This run uses the ASAP7 PDK with modified .lib files. The gates' delay, capacitance and power values were changed, so the results differ from those of the original ASAP7. The other PDK files (.lef, .gds, wire RC) are unchanged.

`src/rtl/prio_arbiter_pkg.sv`:
```
// Shared types and helpers for the registered priority arbiter.
// The state encoding and index-width function are used by prio_arbiter and prio_sel.
package prio_arbiter_pkg;

  typedef enum logic [0:0] {
    IDLE  = 1'b0,
    GRANT = 1'b1
  } state_t;

  // Width of a binary requester index; never below one bit.
  function automatic int idx_w(input int n);
    if (n <= 2) begin
      return 1;
    end else begin
      return $clog2(n);
    end
  endfunction

endpackage

```
`src/rtl/prio_sel.sv`:
```
// Combinational N-bit priority selector: the first set request found searching
// downward from start (wrapping 0 -> N-1) wins; fixed mode always starts at N-1.
module prio_sel
  import prio_arbiter_pkg::*;
#(
  parameter int N     = 4,
  parameter int IDX_W = idx_w(N)
) (
  input  logic [N-1:0]     req,
  input  logic [IDX_W-1:0] start,
  input  logic             rr,
  output logic             any,
  output logic [IDX_W-1:0] idx
);

  int               start_s;
  int               pos_s;
  logic [IDX_W-1:0] pos_idx_s;

  // Walk the N candidate positions in priority order and keep the first hit.
  always_comb begin
    any       = 1'b0;
    idx       = {IDX_W{1'b0}};
    start_s   = rr ? int'(start) : (N - 1);
    pos_s     = 0;
    pos_idx_s = {IDX_W{1'b0}};
    for (int k = 0; k < N; k++) begin
      pos_s = start_s - k;
      if (pos_s < 0) begin
        pos_s = pos_s + N;
      end else begin
        pos_s = pos_s;
      end
      pos_idx_s = pos_s[IDX_W-1:0];
      if (!any && req[pos_idx_s]) begin
        any = 1'b1;
        idx = pos_idx_s;
      end else begin
        any = any;
      end
    end
  end

endmodule

```
`src/rtl/prio_arbiter.sv`:
```
// Registered fixed-priority / round-robin arbiter: grant is locked until ack,
// with back-to-back re-arbitration on ack when new requests are pending.
module prio_arbiter
  import prio_arbiter_pkg::*;
#(
  parameter int N  = 4,
  parameter int RR = 0
) (
  input  logic                  clk,
  input  logic                  reset,
  input  logic                  en,
  input  logic [N-1:0]          req,
  input  logic                  ack,
  output logic                  valid,
  output logic [idx_w(N)-1:0]   grant_idx,
  output logic [N-1:0]          grant_oh
);

  localparam int               IDX_W    = idx_w(N);
  localparam logic [IDX_W-1:0] IDX_LAST = IDX_W'(N - 1);
  localparam logic [IDX_W-1:0] IDX_ONE  = IDX_W'(1'b1);
  localparam logic             RR_MODE  = (RR != 0);

  state_t           state_r, state_s;
  logic [IDX_W-1:0] ptr_r, ptr_s;
  logic             valid_r, valid_s;
  logic [IDX_W-1:0] idx_r, idx_s;
  logic [N-1:0]     oh_r, oh_s;
  logic [IDX_W-1:0] ptr_dec_s;
  logic [IDX_W-1:0] sel_start_s;
  logic             sel_any_s;
  logic [IDX_W-1:0] sel_idx_s;

  function automatic logic [N-1:0] to_onehot(input logic [IDX_W-1:0] i);
    return {{(N-1){1'b0}}, 1'b1} << i;
  endfunction

  // On ack the pointer moves just below the current winner, wrapping 0 -> N-1,
  // and a back-to-back decision must already see that updated pointer.
  assign ptr_dec_s   = (idx_r == {IDX_W{1'b0}}) ? IDX_LAST : (idx_r - IDX_ONE);
  assign sel_start_s = (state_r == GRANT) ? ptr_dec_s : ptr_r;

  prio_sel #(.N(N), .IDX_W(IDX_W)) u_sel (
    .req   (req),
    .start (sel_start_s),
    .rr    (RR_MODE),
    .any   (sel_any_s),
    .idx   (sel_idx_s)
  );

  // Next-state logic for the IDLE/GRANT lock and the grant registers.
  always_comb begin
    state_s = state_r;
    ptr_s   = ptr_r;
    valid_s = valid_r;
    idx_s   = idx_r;
    oh_s    = oh_r;
    case (state_r)
      IDLE: begin
        if (en && sel_any_s) begin
          state_s = GRANT;
          valid_s = 1'b1;
          idx_s   = sel_idx_s;
          oh_s    = to_onehot(sel_idx_s);
        end else begin
          valid_s = 1'b0;
          idx_s   = {IDX_W{1'b0}};
          oh_s    = {N{1'b0}};
        end
      end
      GRANT: begin
        if (ack) begin
          if (RR_MODE) begin
            ptr_s = ptr_dec_s;
          end else begin
            ptr_s = ptr_r;
          end
          if (en && sel_any_s) begin
            valid_s = 1'b1;
            idx_s   = sel_idx_s;
            oh_s    = to_onehot(sel_idx_s);
          end else begin
            state_s = IDLE;
            valid_s = 1'b0;
            idx_s   = {IDX_W{1'b0}};
            oh_s    = {N{1'b0}};
          end
        end else begin
          state_s = GRANT;
        end
      end
      default: begin
        state_s = IDLE;
        valid_s = 1'b0;
        idx_s   = {IDX_W{1'b0}};
        oh_s    = {N{1'b0}};
      end
    endcase
  end

  // State, pointer and output registers with synchronous reset.
  always_ff @(posedge clk) begin
    if (reset) begin
      state_r <= IDLE;
      ptr_r   <= IDX_LAST;
      valid_r <= 1'b0;
      idx_r   <= {IDX_W{1'b0}};
      oh_r    <= {N{1'b0}};
    end else begin
      state_r <= state_s;
      ptr_r   <= ptr_s;
      valid_r <= valid_s;
      idx_r   <= idx_s;
      oh_r    <= oh_s;
    end
  end

  assign valid     = valid_r;
  assign grant_idx = idx_r;
  assign grant_oh  = oh_r;

endmodule

```
`config.mk`:
```
export PLATFORM = asap7
export DESIGN_NAME = prio_arbiter
export DESIGN_NICKNAME = d
export VERILOG_FILES = /design/src/rtl/prio_arbiter_pkg.sv /design/src/rtl/prio_sel.sv /design/src/rtl/prio_arbiter.sv
export SDC_FILE = /design/constraint.sdc
export NUM_CORES = 1
export LEC_CHECK = 0
export BC_NLDM_LIB_FILES = /design/modified/asap7sc7p5t_AO_RVT_FF_nldm_211120.lib /design/modified/asap7sc7p5t_INVBUF_RVT_FF_nldm_220122.lib /design/modified/asap7sc7p5t_OA_RVT_FF_nldm_211120.lib /design/modified/asap7sc7p5t_SIMPLE_RVT_FF_nldm_211120.lib /design/modified/asap7sc7p5t_SEQ_RVT_FF_nldm_220123.lib
export BUFFER_PORTS_ARGS = -buffer_cell BUFx2_ASAP7_75t_R
export CAP_MARGIN = 20
export CELL_PAD_IN_SITES_DETAIL_PLACEMENT = 1
export CELL_PAD_IN_SITES_GLOBAL_PLACEMENT = 1
export CORE_MARGIN = 1.5
export CORE_UTILIZATION = 30
export CORNER = BC
export CTS_CLUSTER_DIAMETER = 5
export DETAILED_ROUTE_END_ITERATION = 7
export PLACE_DENSITY_LB_ADDON = 0.1
export SKIP_CTS_REPAIR_TIMING = 1
export SYNTH_ARGS = -nofsm -noshare
export SYNTH_HDL_FRONTEND = slang
export SYNTH_SLANG_ARGS = --single-unit
```
`constraint.sdc`:
```
# times in ps, capacitances in fF
create_clock -name clk -period 135 [get_ports clk]
set_input_delay 20.25 -clock clk [delete_from_list [all_inputs] [get_ports clk]]
set_output_delay 20.25 -clock clk [all_outputs]
set_load 1 [all_outputs]
```
`asap7_excerpts/config.mk`:
```
# From asap7/config.mk (excerpt)
# The design's config.mk overrides what is set with ?=.
export DONT_USE_CELLS          = *x1p*_ASAP7* *xp*_ASAP7*
export DONT_USE_CELLS          += SDF* ICG*
export IO_PLACER_H             ?= M4
export IO_PLACER_V             ?= M5
export PLACE_DENSITY ?= 0.60
export MIN_ROUTING_LAYER       ?= M2
export MIN_CLK_ROUTING_LAYER   ?= M4
export MAX_ROUTING_LAYER       ?= M7
```
`asap7_excerpts/tech.lef`:
```
# From asap7/lef/asap7_tech_1x_201209.lef (excerpt)
LAYER M2
  TYPE ROUTING ;
  DIRECTION HORIZONTAL ;
  WIDTH 0.018 ;
  PITCH 0.045 0.036 ;
END M2
LAYER M3
  TYPE ROUTING ;
  DIRECTION VERTICAL ;
  PITCH 0.036 ;
  WIDTH 0.018 ;
END M3
LAYER M4
  TYPE ROUTING ;
  DIRECTION HORIZONTAL ;
  PITCH 0.048 ;
  WIDTH 0.024 ;
END M4
LAYER M5
  TYPE ROUTING ;
  DIRECTION VERTICAL ;
  PITCH 0.048 ;
  WIDTH 0.024 ;
END M5
LAYER M6
  TYPE ROUTING ;
  DIRECTION HORIZONTAL ;
  PITCH 0.064 ;
  WIDTH 0.032 ;
END M6
LAYER M7
  TYPE ROUTING ;
  DIRECTION VERTICAL ;
  PITCH 0.064 ;
  WIDTH 0.032 ;
  TYPE ROUTING ;
  DIRECTION VERTICAL ;
END M7
# From asap7/lef/asap7sc7p5t_28_R_1x_220121a.lef (excerpt)
SITE asap7sc7p5t
  CLASS CORE ;
  SIZE 0.054 BY 0.270 ;
END asap7sc7p5t
```
`asap7_excerpts/setRC.tcl`:
```
# From asap7/setRC.tcl (excerpt)
# Resistance in kohm and capacitance in fF, per um of wire. Final timing uses extracted values instead.
set_layer_rc -layer M2 -resistance 4.62311E-02 -capacitance 1.84542E-01
set_layer_rc -layer M3 -resistance 3.63251E-02 -capacitance 1.53955E-01
set_layer_rc -layer M4 -resistance 2.03083E-02 -capacitance 1.89434E-01
set_layer_rc -layer M5 -resistance 1.93005E-02 -capacitance 1.71593E-01
set_layer_rc -layer M6 -resistance 1.18619E-02 -capacitance 1.76146E-01
set_layer_rc -layer M7 -resistance 1.25311E-02 -capacitance 1.47030E-01
set_wire_rc -signal -resistance 3.23151E-02 -capacitance 1.73323E-01
set_wire_rc -clock -resistance 5.13971E-02 -capacitance 1.44549E-01
```
`asap7_excerpts/modified/cells.lib`:
```
/* Modified .lib (not the original ASAP7 values) */
/* Excerpt of the modified library that the flow read. Cells: for some kinds of gate, the type with
   the most instances after synthesis of the first run. It also covers part of the worst setup path
   after layout of the first run. Some of that path's arcs have their delay table, with only the
   index points near the path's slews and loads. Further tables are examples, with their first few
   index points only. All files have the units and conditions of the first. Other cells, attributes
   and tables are omitted. */
/* /design/modified/asap7sc7p5t_AO_RVT_FF_nldm_211120.lib (modified) */
library (asap7sc7p5t_AO_RVT_FF_nldm_211120) {
  delay_model : table_lookup;
  capacitive_load_unit (1,ff);
  leakage_power_unit : "1pW";
  time_unit : "1ps";
  voltage_unit : "1V";
  input_threshold_pct_fall : 50;
  input_threshold_pct_rise : 50;
  nom_voltage : 0.77;
  output_threshold_pct_fall : 50;
  output_threshold_pct_rise : 50;
  slew_lower_threshold_pct_fall : 10;
  slew_lower_threshold_pct_rise : 10;
  slew_upper_threshold_pct_fall : 90;
  slew_upper_threshold_pct_rise : 90;
  lu_table_template (delay_template_7x7_x1) {
    variable_1 : input_net_transition;
    variable_2 : total_output_net_capacitance;
  }
  cell (AO21x1_ASAP7_75t_R) {
    area : 0.08748;
    leakage_power () {
      value : 164.85;
    }
    pin (Y) {
      direction : output;
      function : "(A1 * A2) + (B)";
      timing () {
        related_pin : "A1";
        timing_sense : positive_unate;
        timing_type : combinational;
        cell_rise (delay_template_7x7_x1) {
          index_1 ("5, 10, 20");
          index_2 ("0.72, 1.44");
          values ( \
            "8.24469, 9.76565", \
            "8.83174, 10.3552", \
            "9.80371, 11.355" \
          );
        }
      }
    }
    pin (A1) {
      direction : input;
      capacitance : 0.657208;
    }
    pin (A2) {
      direction : input;
      capacitance : 0.672223;
    }
    pin (B) {
      direction : input;
      capacitance : 0.672531;
    }
  }
}
/* /design/modified/asap7sc7p5t_INVBUF_RVT_FF_nldm_220122.lib (modified) */
library (asap7sc7p5t_INVBUF_RVT_FF_nldm_211120) {
  lu_table_template (delay_template_7x7_x1) {
    variable_1 : input_net_transition;
    variable_2 : total_output_net_capacitance;
  }
  power_lut_template (power_template_7x7_x1) {
    variable_1 : input_transition_time;
    variable_2 : total_output_net_capacitance;
  }
  cell (BUFx2_ASAP7_75t_R) {
    area : 0.0729;
    pin (Y) {
      direction : output;
      function : "A";
      timing () {
        related_pin : "A";
        timing_sense : positive_unate;
        timing_type : combinational;
        cell_fall (delay_template_7x7_x1) {
          index_1 ("5, 10");
          index_2 ("1.44, 2.88");
          values ( \
            "12.0556, 14.045", \
            "13.5297, 15.5206" \
          );
        }
      }
    }
    pin (A) {
      direction : input;
      capacitance : 0.530879;
    }
  }
  cell (INVx1_ASAP7_75t_R) {
    area : 0.04374;
    leakage_power () {
      value : 42.4011;
    }
    pin (Y) {
      direction : output;
      function : "!A";
      timing () {
        related_pin : "A";
        timing_sense : negative_unate;
        timing_type : combinational;
        cell_fall (delay_template_7x7_x1) {
          index_1 ("5, 10, 20");
          index_2 ("0.72, 1.44, 2.88");
          values ( \
            "2.53452, 3.44455, 5.25385", \
            "3.19163, 4.28582, 6.13964", \
            "4.01836, 5.48651, 7.75381" \
          );
        }
      }
      internal_power () {
        related_pin : "A";
        rise_power (power_template_7x7_x1) {
          index_1 ("5, 10, 20");
          index_2 ("0.72, 1.44, 2.88");
          values ( \
            "0.099913, 0.102901, 0.105353", \
            "0.096199, 0.0979974, 0.0998176", \
            "0.0974963, 0.098199, 0.0987853" \
          );
        }
      }
    }
    pin (A) {
      direction : input;
      capacitance : 0.683716;
    }
  }
}
/* /design/modified/asap7sc7p5t_OA_RVT_FF_nldm_211120.lib (modified) */
library (asap7sc7p5t_OA_RVT_FF_nldm_211120) {
  lu_table_template (delay_template_7x7_x1) {
    variable_1 : input_net_transition;
    variable_2 : total_output_net_capacitance;
  }
  cell (OA21x2_ASAP7_75t_R) {
    area : 0.10206;
    leakage_power () {
      value : 227.315;
    }
    pin (Y) {
      direction : output;
      function : "(A1 * B) + (A2 * B)";
      timing () {
        related_pin : "A1";
        timing_sense : positive_unate;
        timing_type : combinational;
        cell_rise (delay_template_7x7_x1) {
          index_1 ("5, 10");
          index_2 ("1.44, 2.88");
          values ( \
            "8.20565, 9.53332", \
            "8.97239, 10.3004" \
          );
        }
      }
    }
    pin (A1) {
      direction : input;
      capacitance : 0.878067;
    }
    pin (A2) {
      direction : input;
      capacitance : 0.920856;
    }
    pin (B) {
      direction : input;
      capacitance : 0.903576;
    }
  }
}
/* /design/modified/asap7sc7p5t_SIMPLE_RVT_FF_nldm_211120.lib (modified) */
library (asap7sc7p5t_SIMPLE_RVT_FF_nldm_250407) {
  lu_table_template (delay_template_7x7) {
    variable_1 : input_net_transition;
    variable_2 : total_output_net_capacitance;
  }
  power_lut_template (power_template_7x7) {
    variable_1 : input_transition_time;
    variable_2 : total_output_net_capacitance;
  }
  cell (AND2x2_ASAP7_75t_R) {
    area : 0.08748;
    cell_leakage_power : 139.826;
    leakage_power () {
      value : 139.826;
    }
    pin (Y) {
      direction : output;
      function : "(A * B)";
      timing () {
        related_pin : "A";
        timing_sense : positive_unate;
        timing_type : combinational;
        cell_rise (delay_template_7x7) {
          index_1 ("5, 10");
          index_2 ("1.44, 2.88, 5.76");
          values ( \
            "8.20949, 9.6152, 12.0401", \
            "8.75745, 10.1618, 12.5835" \
          );
        }
      }
      internal_power () {
        related_pin : "B";
        rise_power (power_template_7x7) {
          index_1 ("5, 10");
          index_2 ("1.44, 2.88, 5.76");
          values ( \
            "0.5486, 0.56692, 0.584553", \
            "0.540305, 0.556318, 0.575735" \
          );
        }
      }
    }
    pin (A) {
      direction : input;
      capacitance : 0.565527;
    }
    pin (B) {
      direction : input;
      capacitance : 0.577011;
    }
  }
  cell (NOR2x2_ASAP7_75t_R) {
    area : 0.1458;
    cell_leakage_power : 114.685;
    leakage_power () {
      value : 114.685;
    }
    pin (Y) {
      direction : output;
      function : "(!A * !B)";
      timing () {
        related_pin : "A";
        timing_sense : negative_unate;
        timing_type : combinational;
        cell_rise (delay_template_7x7) {
          index_1 ("5, 10");
          index_2 ("1.44, 2.88, 5.76");
          values ( \
            "5.39546, 6.91874, 9.89309", \
            "6.34488, 7.92117, 10.9136" \
          );
        }
      }
    }
    pin (A) {
      direction : input;
      capacitance : 2.15048;
    }
    pin (B) {
      direction : input;
      capacitance : 2.27111;
    }
  }
  cell (OR3x1_ASAP7_75t_R) {
    area : 0.08748;
    cell_leakage_power : 132.508;
    leakage_power () {
      value : 132.508;
    }
    pin (Y) {
      direction : output;
      function : "(A) + (B) + (C)";
      timing () {
        related_pin : "A";
        timing_sense : positive_unate;
        timing_type : combinational;
        cell_rise (delay_template_7x7) {
          index_1 ("5, 10");
          index_2 ("0.72, 1.44");
          values ( \
            "8.38785, 10.1355", \
            "9.56945, 11.3193" \
          );
        }
      }
    }
    pin (A) {
      direction : input;
      capacitance : 0.804045;
    }
    pin (B) {
      direction : input;
      capacitance : 0.75422;
    }
    pin (C) {
      direction : input;
      capacitance : 0.79491;
    }
  }
}
/* /design/modified/asap7sc7p5t_SEQ_RVT_FF_nldm_220123.lib (modified) */
library (asap7sc7p5t_SEQ_RVT_FF_nldm_220123) {
  lu_table_template (delay_template_7x7) {
    variable_1 : input_net_transition;
    variable_2 : total_output_net_capacitance;
  }
  power_lut_template (passive_power_template_7x1) {
    variable_1 : input_transition_time;
  }
  cell (DFFHQNx1_ASAP7_75t_R) {
    area : 0.2916;
    leakage_power () {
      value : 357.154;
    }
    pin (QN) {
      direction : output;
      function : "IQN";
      timing () {
        related_pin : "CLK";
        timing_sense : non_unate;
        timing_type : rising_edge;
        cell_rise (delay_template_7x7) {
          index_1 ("10, 20");
          index_2 ("1.44, 2.88");
          values ( \
            "20.8544, 23.799", \
            "22.2615, 25.2022" \
          );
        }
      }
    }
    pin (CLK) {
      direction : input;
      capacitance : 0.668173;
      internal_power () {
        when : "(!D * !QN)";
        fall_power (passive_power_template_7x1) {
          index_1 ("5, 10");
          values ( \
            "0.854027, 0.847134" \
          );
        }
      }
    }
    pin (D) {
      direction : input;
      capacitance : 0.795328;
    }
    ff (IQN,IQNN) {
      clocked_on : "CLK";
      next_state : "!D";
    }
  }
}
```
The following results are with the modified .lib, not the original.
**Word level (Yosys, flattened, before mapping)**

Index checks and enable logic that the tools add are counted.

- Mux-type cells: 19
- Shifts and indexed selects: 1
- Bitwise operators: 1
- Reduce and logical (&&, ||, !) cells: 7
- Eq/ne operators: 1

Operator list:

| operator | number |
|---|---|
| $mux 2 | 6 |
| $mux 4 | 2 |
| $pmux 4 s2 | 1 |
| $mux 1 | 7 |
| $logic_and 1x1->1 | 4 |
| $pmux 1 s2 | 2 |
| $pmux 2 s2 | 1 |
| $shl 1x2->4 const A | 1 |
| $logic_not 1->1 | 3 |
| $ne 2x2->1 const B | 1 |
| $not 1->1 | 1 |

- Register bits: 8
- Logic and storage cells: 33
- Bits of input ports: 8
- Output and inout bits: 7

**Depth between registers and ports, before layout**

Gate-level depths: netlist of the first run.

- Depth after elaboration: 14
- Depth in mapped cells: 3
- Gate-level depth less buffers: 3

**Hierarchy**

Synthesis of the first run repeated with hierarchy kept, for this count alone.

- Cell total of the unflattened synthesis: 85
- Area, all modules: 9.448 um^2

By module, submodules not included:

| module | cells an instance | instances | area each (um^2) | seq. area each (um^2) |
|---|---|---|---|---|
| prio_arbiter | 36 | 1 | 4.826 | 2.333 |
| prio_sel | 49 | 1 | 4.622 | 0.000 |

**Least setup slack after synthesis of the first run**

Ideal clock, no wire load.

- Path kind: register to register
- Start: register state_r
- End: register oh_r[0] (netlist: grant_oh[0])
- Stages on the path, launching flop included: 4
- Library setup time: 8.0 ps
- Data required time: 127.0 ps
- Buffers on the path: 0
- Path slack: 60.7 ps
- Data arrival time: 66.3 ps
- Period minus slack after synthesis: 74.3 ps
- Cell sequence: DFFHQNx1 OR2x2 AND5x1 OA21x2

- Longest elaborated chain between the ends: 2
- Elaborated cells on any way between the ends: 3
- Classes of those cells: eq/ne (1); mux (1); bitwise (1)

RTL lines:

| what | RTL line | RTL |
|---|---|---|
| from (decl) | prio_arbiter.sv:24 | `state_t state_r, state_s;` |
| from (signal assigned) | prio_arbiter.sv:110 | `state_r <= state_s;` |
| $not 1->1 | n/a |  |
| $pmux 4 s2 | prio_arbiter.sv:58 | `case (state_r)` |
| to (signal assigned) | prio_arbiter.sv:108 | `oh_r <= {N{1'b0}};` |
| to (signal assigned) | prio_arbiter.sv:114 | `oh_r <= oh_s;` |
| to (decl) | prio_arbiter.sv:28 | `logic [N-1:0] oh_r, oh_s;` |

Several ways; a longest one is shown, not always the timed one.
A chain may end at the register's enable or synchronous reset.

**Final worst setup path of the first run**

- Start: register idx_r[1] (netlist: grant_idx[1])
- End: output port grant_idx[1]

RTL lines:

| what | RTL line | RTL |
|---|---|---|
| from (decl) | prio_arbiter.sv:27 | `logic [IDX_W-1:0] idx_r, idx_s;` |
| from (signal assigned) | prio_arbiter.sv:107 | `idx_r <= {IDX_W{1'b0}};` |
| from (signal assigned) | prio_arbiter.sv:113 | `idx_r <= idx_s;` |
| to (decl) | prio_arbiter.sv:15 | `output logic [idx_w(N)-1:0] grant_idx,` |

No word-level cell between the ends.

**Cells and area after synthesis of the first run, for the excerpt's cell types**

Instances and area:

| cell | number | area (um^2) |
|---|---|---|
| INVx1 | 11 | 0.481 |
| DFFHQNx1 | 8 | 2.333 |
| AND2x2 | 5 | 0.437 |
| OA21x2 | 4 | 0.408 |
| AO21x1 | 3 | 0.262 |
| OR3x1 | 2 | 0.175 |
| NOR2x2 | 1 | 0.146 |
| types not in the excerpt (9) | 10 | 1.064 |
| total | 44 | 5.307 |

**Slew, load and delay along the final worst setup path of the first run**

Extracted parasitics: loads include the wires, and delays are computed at the effective capacitance, not at the whole load.

- Path kind: register to output
- Clock arrival at the launching flip-flop: 25.1 ps

Arc by arc:

| cell | timing arc | edge in and out | input wire delay (ps) | input transition (ps) | load (fF) | cell delay (ps) |
|---|---|---|---|---|---|---|
| DFFHQNx1 | CLK->QN | rise->rise | 0.0 | 11.9 | 1.59 | 21.4 |
| INVx1 | A->Y | rise->fall | 0.1 | 9.8 | 0.61 | 3.0 |
| BUFx2 | A->Y | fall->fall | 0.0 | 3.2 | 1.15 | 11.1 |

- Data arrival time: 60.8 ps
- Data required time: 114.8 ps
- Path slack: 53.9 ps

The following results are with the modified .lib, not the original.
==> results of run 1 <==
[cell families (layout without fill, tap and decap cells)]
logic type	count (synthesis)	in the layout	share of synthesized area [%]
AOI/OAI and AO/OA	10	10	19.2
buffers and inverters	11	28	9.07
DFF	8	8	44.0
and+or+nand+nor	15	15	27.7
[final cells by class]
class / instances / area share [%]
sequential: 8 / 31.4
inverter: 11 / 6.48
timing repair buffer: 14 / 13.8
tap: 30 / 11.8
multi-input combinational: 25 / 33.6
clock buffer: 3 / 2.95
[metal layers]
| layer | wire, um | global-route usage, % | vias up |
|---|---|---|---|
| M3 | 46 | 4.91 | 20 |
| M5 | 12 | 2.58 | 0 |
| M7 | 0 | 0 | - |
| M4 | 7 | 1.80 | 13 |
| M6 | 0 | 0 | 0 |
| M2 | 45 | 5.50 | 213 |
| M1 | - | - | 180 |
[placed cells by master (no fill, tap or decap)]
| cell | synthesis | layout |
|---|---|---|
| AND3x1 | 1 | 1 |
| OA21x2 | 4 | 4 |
| AND5x1 | 1 | 1 |
| NOR2x1 | 1 | 1 |
| OR2x2 | 1 | 1 |
| AO21x1 | 3 | 3 |
| AND4x2 | 2 | 2 |
| BUFx2 | 0 | 17 |
| INVx1 | 11 | 11 |
| DFFHQNx1 | 8 | 8 |
| OA211x2 | 1 | 1 |
| NOR2x2 | 1 | 1 |
| AO32x1 | 1 | 1 |
| AOI21x1 | 1 | 1 |
| AND2x2 | 5 | 5 |
| OR3x1 | 2 | 2 |
| OR4x1 | 1 | 1 |
[worst paths after layout]
| path | cells after the start | start | slack (ps) | to |
|---|---|---|---|---|
| worst max-delay path | 2 | grant_idx[1] | 54 | grant_idx[1] |
| worst min-delay path | 2 | reset | 3 | grant_idx[1] |
| worst max register to register | 3 | state_r | 60 | grant_oh[0] |
| worst min register to register | 2 | valid | 26 | valid |
[synth_stat cells]
master    count  share of area [%]
AND2x2        5                8.2
AND3x1        1                1.6
AND4x2        2                4.4
AND5x1        1                2.2
AO21x1        3                4.9
AO32x1        1                2.2
AOI21x1       1                2.2
DFFHQNx1      8                 44
INVx1        11                9.1
NOR2x1        1                1.6
NOR2x2        1                2.7
OA211x2       1                2.2
OA21x2        4                7.7
OR2x2         1                1.6
OR3x1         2                3.3
OR4x1         1                1.9
[worst reg2reg max path, stage by stage, from the launching register on]
cell,delay [ps]
DFFHQNx1,27
OR2x2,18
AND5x1,17
OA21x2,8
[state kept, by name (all words and copies together) (netlist names)]
register,cells
state_r,1
grant_oh,4
valid,1
grant_idx,2
[power by group through the flow]
stage                     clock network [W]  registers (W)   logic, W
after floorplan                           0       0.000115  0.0000178
after global placement                    0       0.000115  0.0000305
after detailed placement                  0       0.000116  0.0000305
after CTS                         0.0000609       0.000113  0.0000306
after global routing              0.0000636       0.000113  0.0000320
final                             0.0000597       0.000113  0.0000301
[per-stage QoR]
stage / setup WS, ps / std cells / util (%) / area (um2) / hold slack (ps)
after global routing: 52.3 / 91 / 44.1 / 7.42 / 2.91
final: 53.9 / 91 / 44.1 / 7.42 / 2.89
after global placement: 51.0 / 88 / 42.8 / 7.20 / 26.0
after floorplan: 60.7 / 44 / - / 5.31 / 18.0
after CTS: 53.6 / 91 / 44.1 / 7.42 / 2.80
after detailed placement: 50.7 / 88 / 42.8 / 7.20 / 26.4
==> results.ini, run 1 <==
[min_path]
hold_path_class = primary input to flop

[detailed_routing]
drtPass1Iterations = 2
drt_wl_total_um = 112
via_per_inst = 4.68
route.detailed.drc = 0
wl_per_cell_um = 1.23
antenna_left = 0
drtIter0Drc = 10
vias = 426

[power]
pwr-share-seq_pct = 55.6
p_total_w = 0.000202
ir_worst_vdd_mv = 6.05
power.density_nw_per_um2 = 27300
clockPowerShare_pct = 29.5
swShare_pct = 26.1
netSwitchingPower_w = 0.0000528
p_int_w = 0.000149
p_leak_nw = 7.61
combPwrFrac_pct = 14.9

[job]
cap_violations = 0

[grt]
grt_pass1_wl_um = 182
grt_usage_pct = 2.95
grt_max_degree = 9
grt_overflow_total = 0
grt_pass1_vias = 467

[sta]
finalMaxSlewViolations = 0
post-route-period-util_pct = 60.1
worstMarginPinSlew_ps = 25.8
period_needed_ps = 81.1
maxSlewHeadroom_pct = 91.9
setup_viol = 0
setup_tns_ps = 0
skew_ps = 1.45
max_freq_mhz = 12300
rsz0062_at_grt = no
hold_viol = 0

[final_layout]
fill_cells = 128
layout-drive-gt1-share_pct = 50.8
register_area_um2 = 2.33
syn_to_final_growth_pct = 39.8
nNetsFinal = 71
antenna_cells = 0
multi_input_area_um2 = 2.49

[floorplan]
ioPinCount = 15
fp.coreArea_um2 = 16.8
initial_core_util_pct = 31.5
die_h_um = 7.21
die_w_um = 7.21
core.rowCount = 15
dieArea_um2 = 51.9

[critical_path]
critical_path.top_delay_family = flip-flops
path_buf_inv = 2
cp.arrival_ps = 61
cp-end-kind = output pin
crit_chain = INVx1, BUFx2
max_stage_delay_ps = 21
worstPathRequired_ps = 115
crit_path_max_fanout = 2
cp_slowest_cell = DFFHQNx1
worstSetupStartpointType = flop
worstSetupPathType = flop to output pin

[place]
place_hpwl_um = 92.9
routabilityCongestion = 0.470
numPortBuffers = 14

[clocking]
cts_buffers = 3
clock_path_buffers = 2
clkTransAtPathRegs_ps = 12
cts_tree = done
root_buffer = BUFx2
cts.sinks = 8
cts_max_level = 1
clk_latency_ps = 25

[logic_synthesis]
syn_area_um2 = 5.31
postSynthAreaPerCell_um2 = 0.121
synth-seq-cells = 8
seq_area_frac_synth_pct = 44.0
synth_warnings = 1
synthDistinctLibCells = 16
postSynthCellCount = 44
syn_nets = 52

[status]
status = complete, no violations

Power figures use the tool's default switching activity.
==> inputs of run 2 (changes only) <==
--- a/config.mk
+++ b/config.mk
@@ -5,6 +5,7 @@
 export SDC_FILE = /design/constraint.sdc
 export NUM_CORES = 1
 export LEC_CHECK = 0
+export ABC_AREA = 1
 export BC_NLDM_LIB_FILES = /design/modified/asap7sc7p5t_AO_RVT_FF_nldm_211120.lib /design/modified/asap7sc7p5t_INVBUF_RVT_FF_nldm_220122.lib /design/modified/asap7sc7p5t_OA_RVT_FF_nldm_211120.lib /design/modified/asap7sc7p5t_SIMPLE_RVT_FF_nldm_211120.lib /design/modified/asap7sc7p5t_SEQ_RVT_FF_nldm_220123.lib
 export BUFFER_PORTS_ARGS = -buffer_cell BUFx2_ASAP7_75t_R
 export CAP_MARGIN = 20
==> constraint.sdc (replaced) <==
# times in ps, capacitances in fF
create_clock -name clk -period 80 [get_ports clk]
set_input_delay 12 -clock clk [delete_from_list [all_inputs] [get_ports clk]]
set_output_delay 12 -clock clk [all_outputs]
set_load 1 [all_outputs]
The following results are with the modified .lib, not the original.
==> results.ini, run 2 <==
[final_layout]
largest_reg_flops = 4  ; unchanged
layout-drive-gt1-share_pct = 37.7  ; was 50.8%
nNetsFinal = 79  ; was 71
final_cell_mix = BUFx2 (18), INVx1 (16), AND3x1 (10), DFFHQNx1 (8), OA21x2 (4)  ; was BUFx2 (17), INVx1 (11), DFFHQNx1 (8), AND2x2 (5), OA21x2 (4)
post-route-util_pct = 45.1  ; was 44.1%
register_area_um2 = 2.33  ; unchanged
antenna_cells = 0  ; unchanged
fill_cells = 141  ; was 128
syn_to_final_growth_pct = 38.4  ; was 39.8%
mostFrequentLayoutCell = BUFx2  ; unchanged
multi_input_area_um2 = 2.67  ; was 2.49 um2

[clocking]
cts.sinks = 8  ; unchanged
clk_latency_ps = 25  ; about the same
cts_max_level = 1  ; unchanged
clkTransAtPathRegs_ps = 12  ; about the same
root_buffer = BUFx2  ; unchanged
cts_buffers = 3  ; unchanged
clock_path_buffers = 2  ; unchanged
cts_tree = done  ; unchanged

[floorplan]
die_h_um = 7.36  ; was 7.21 um
die_w_um = 7.36  ; was 7.21 um
fp.coreArea_um2 = 17.5  ; was 16.8 um2
initial_core_util_pct = 32.6  ; was 31.5%
core.rowCount = 15  ; unchanged
ioPinCount = 15  ; unchanged
dieArea_um2 = 54.2  ; was 51.9 um2

[critical_path]
worstSetupPathType = flop to output pin  ; unchanged
rr_endpoint = grant_oh[0]  ; unchanged
worstPathRequired_ps = 68  ; was 115 ps
worstSetupStartpointType = flop  ; unchanged
reg2reg_depth = 4  ; was 3
cp.arrival_ps = 62  ; was 61 ps
worstReg2RegStart = state_r  ; unchanged
r2r_slack_ps = 8  ; was 60 ps
crit_path_max_fanout = 2  ; unchanged
cp-end-kind = output pin  ; unchanged

[detailed_routing]
drtPass1Iterations = 2  ; unchanged
vias = 451  ; was 426
wl_m3_um = 49  ; was 46 um
drtIter0Drc = 7  ; was 10
wl_per_cell_um = 1.18  ; was 1.23 um
drt-m2-wl_um = 46  ; was 45 um
route.detailed.drc = 0  ; unchanged
via_per_inst = 4.56  ; was 4.68
wl_m4_um = 11  ; was 7 um
antenna_left = 0  ; unchanged
drt_wl_total_um = 117  ; was 112 um

[min_path]
hold_path_end = grant_idx[0]  ; was grant_idx[1]
worstHoldStart = req[3]  ; was reset
hold_path_class = primary input to flop  ; unchanged
hold_depth = 3  ; was 2

[logic_synthesis]
syn_area_um2 = 5.70  ; was 5.31 um2
synthDistinctLibCells = 11  ; was 16
syn_nets = 59  ; was 52
synth_common_cells = INVx1 (16), AND3x1 (10), DFFHQNx1 (8)  ; was INVx1 (11), DFFHQNx1 (8), AND2x2 (5)
yosysTopAreaCellShare_pct = 40.9  ; was 44.0%
synth.largest_area_cell = DFFHQNx1  ; unchanged
synth-async-reset-ratio_pct = 0  ; unchanged
synth-seq-cells = 8  ; unchanged
synthFlopType = DFFHQNx1  ; unchanged
seq_area_frac_synth_pct = 40.9  ; was 44.0%
synthTopCellsByArea = DFFHQNx1 (41%), AND3x1 (15%), INVx1 (12%), OA21x2 (7.2%), AOI21x1 (6.1%)  ; was DFFHQNx1 (44%), INVx1 (9.1%), AND2x2 (8.2%), OA21x2 (7.7%), AO21x1 (4.9%)
yosysMostFrequentCell = INVx1  ; unchanged
postSynthCellCount = 51  ; was 44
synth_warnings = 1  ; unchanged
postSynthAreaPerCell_um2 = 0.112  ; was 0.121 um2

[power]
p_leak_nw = 7.65  ; was 7.61 nW
ir_worst_vdd_mv = 6.98  ; was 6.05 mV
power.density_nw_per_um2 = 44300  ; was 27300 nW/um2

[grt]
grt_pass1_wl_um = 200  ; was 182 um
grt_max_degree = 7  ; was 9
grt_overflow_total = 0  ; unchanged
grt_pass1_vias = 504  ; was 467
grt_usage_pct = 3.18  ; was 2.95%

[sta]
post-route-period-util_pct = 92.1
period_needed_ps = 73.7
finalMaxSlewViolations = 0  ; unchanged
maxSlewHeadroom_pct = 93.9  ; was 91.9%
setup_tns_ps = 0  ; unchanged
worstMarginPinSlew_ps = 19.5  ; was 25.8 ps
setup_viol = 0  ; unchanged
skew_ps = 1.09  ; was 1.45 ps
max_freq_mhz = 13600
rsz0062_at_grt = no  ; unchanged
hold_viol = 0  ; unchanged

[place]
numPortBuffers = 14  ; unchanged
place_hpwl_um = 98.5  ; was 92.9 um
routabilityCongestion = 0.493  ; was 0.470

[status]
status = complete, no violations  ; unchanged

[job]
cap_violations = 0  ; unchanged

-- run 2: logic make-up (layout without fill, tap and decap cells) --
| family | Yosys count | in the layout | share of synthesized area, % |
|---|---|---|---|
| flip-flops | 8 | 8 | 40.9 |
| AND/OR/NAND/NOR | 18 | 18 | 29.9 |
| AO/OA/AOI/OAI | 9 | 9 | 16.9 |
| buffers and inverters | 16 | 34 | 12.3 |
-- run 2: per-stage QoR --
step	hold slack (ps)	cells	setup WS (ps)	power (W)	cell area, um2
final	4.17	99	6.34	0.000349	7.89
after global routing	3.99	99	3.77	0.000360	7.89
after CTS	-3.98	98	5.66	0.000351	7.81
after detailed placement	22.9	95	5.14	0.000252	7.60
after global placement	22.7	95	5.77	0.000252	7.60
after floorplan	9.72	51	9.31	0.000232	5.70
-- run 2: worst max-delay path: stages, from the launching register on --
cell and delay (ps):
DFFHQNx1 22, INVx1 3, BUFx2 11
-- run 2: how the worst max path moves through the flow --
stage,start,to,slack [ps],cells past startpoint
after CTS,valid,valid,6,2
after global placement,ack,grant_oh[0],6,5
final,valid,valid,6,2
after floorplan,state_r,grant_oh[0],9,4
after global routing,valid,valid,4,2
after detailed placement,ack,grant_oh[0],5,5
-- run 2: final cells by class --
| type | count | share of cell area, % |
|---|---|---|
| flip-flops and latches | 8 | 29.6 |
| multi-input cells | 27 | 33.8 |
| clock buffers | 3 | 2.77 |
| well taps | 30 | 11.1 |
| inverters | 16 | 8.87 |
| repair buffers | 15 | 13.9 |
-- run 2: where the power goes --
group | internal [W] | switching, W | total, W
sequential | 0.000186 | 0.00000360 | 0.000189
combinational | 0.0000246 | 0.0000333 | 0.0000579
clock | 0.0000425 | 0.0000595 | 0.000102
-- run 2: routing by layer --
metal  GRT usage, %  vias up  share of wire [%]
M2             5.89      224                 39
M6                0        0                  0
M7                0        -                  0
M5             2.45        0                7.7
M3             5.55       22                 42
M4             1.93       11                9.4
M1                -      194                  -
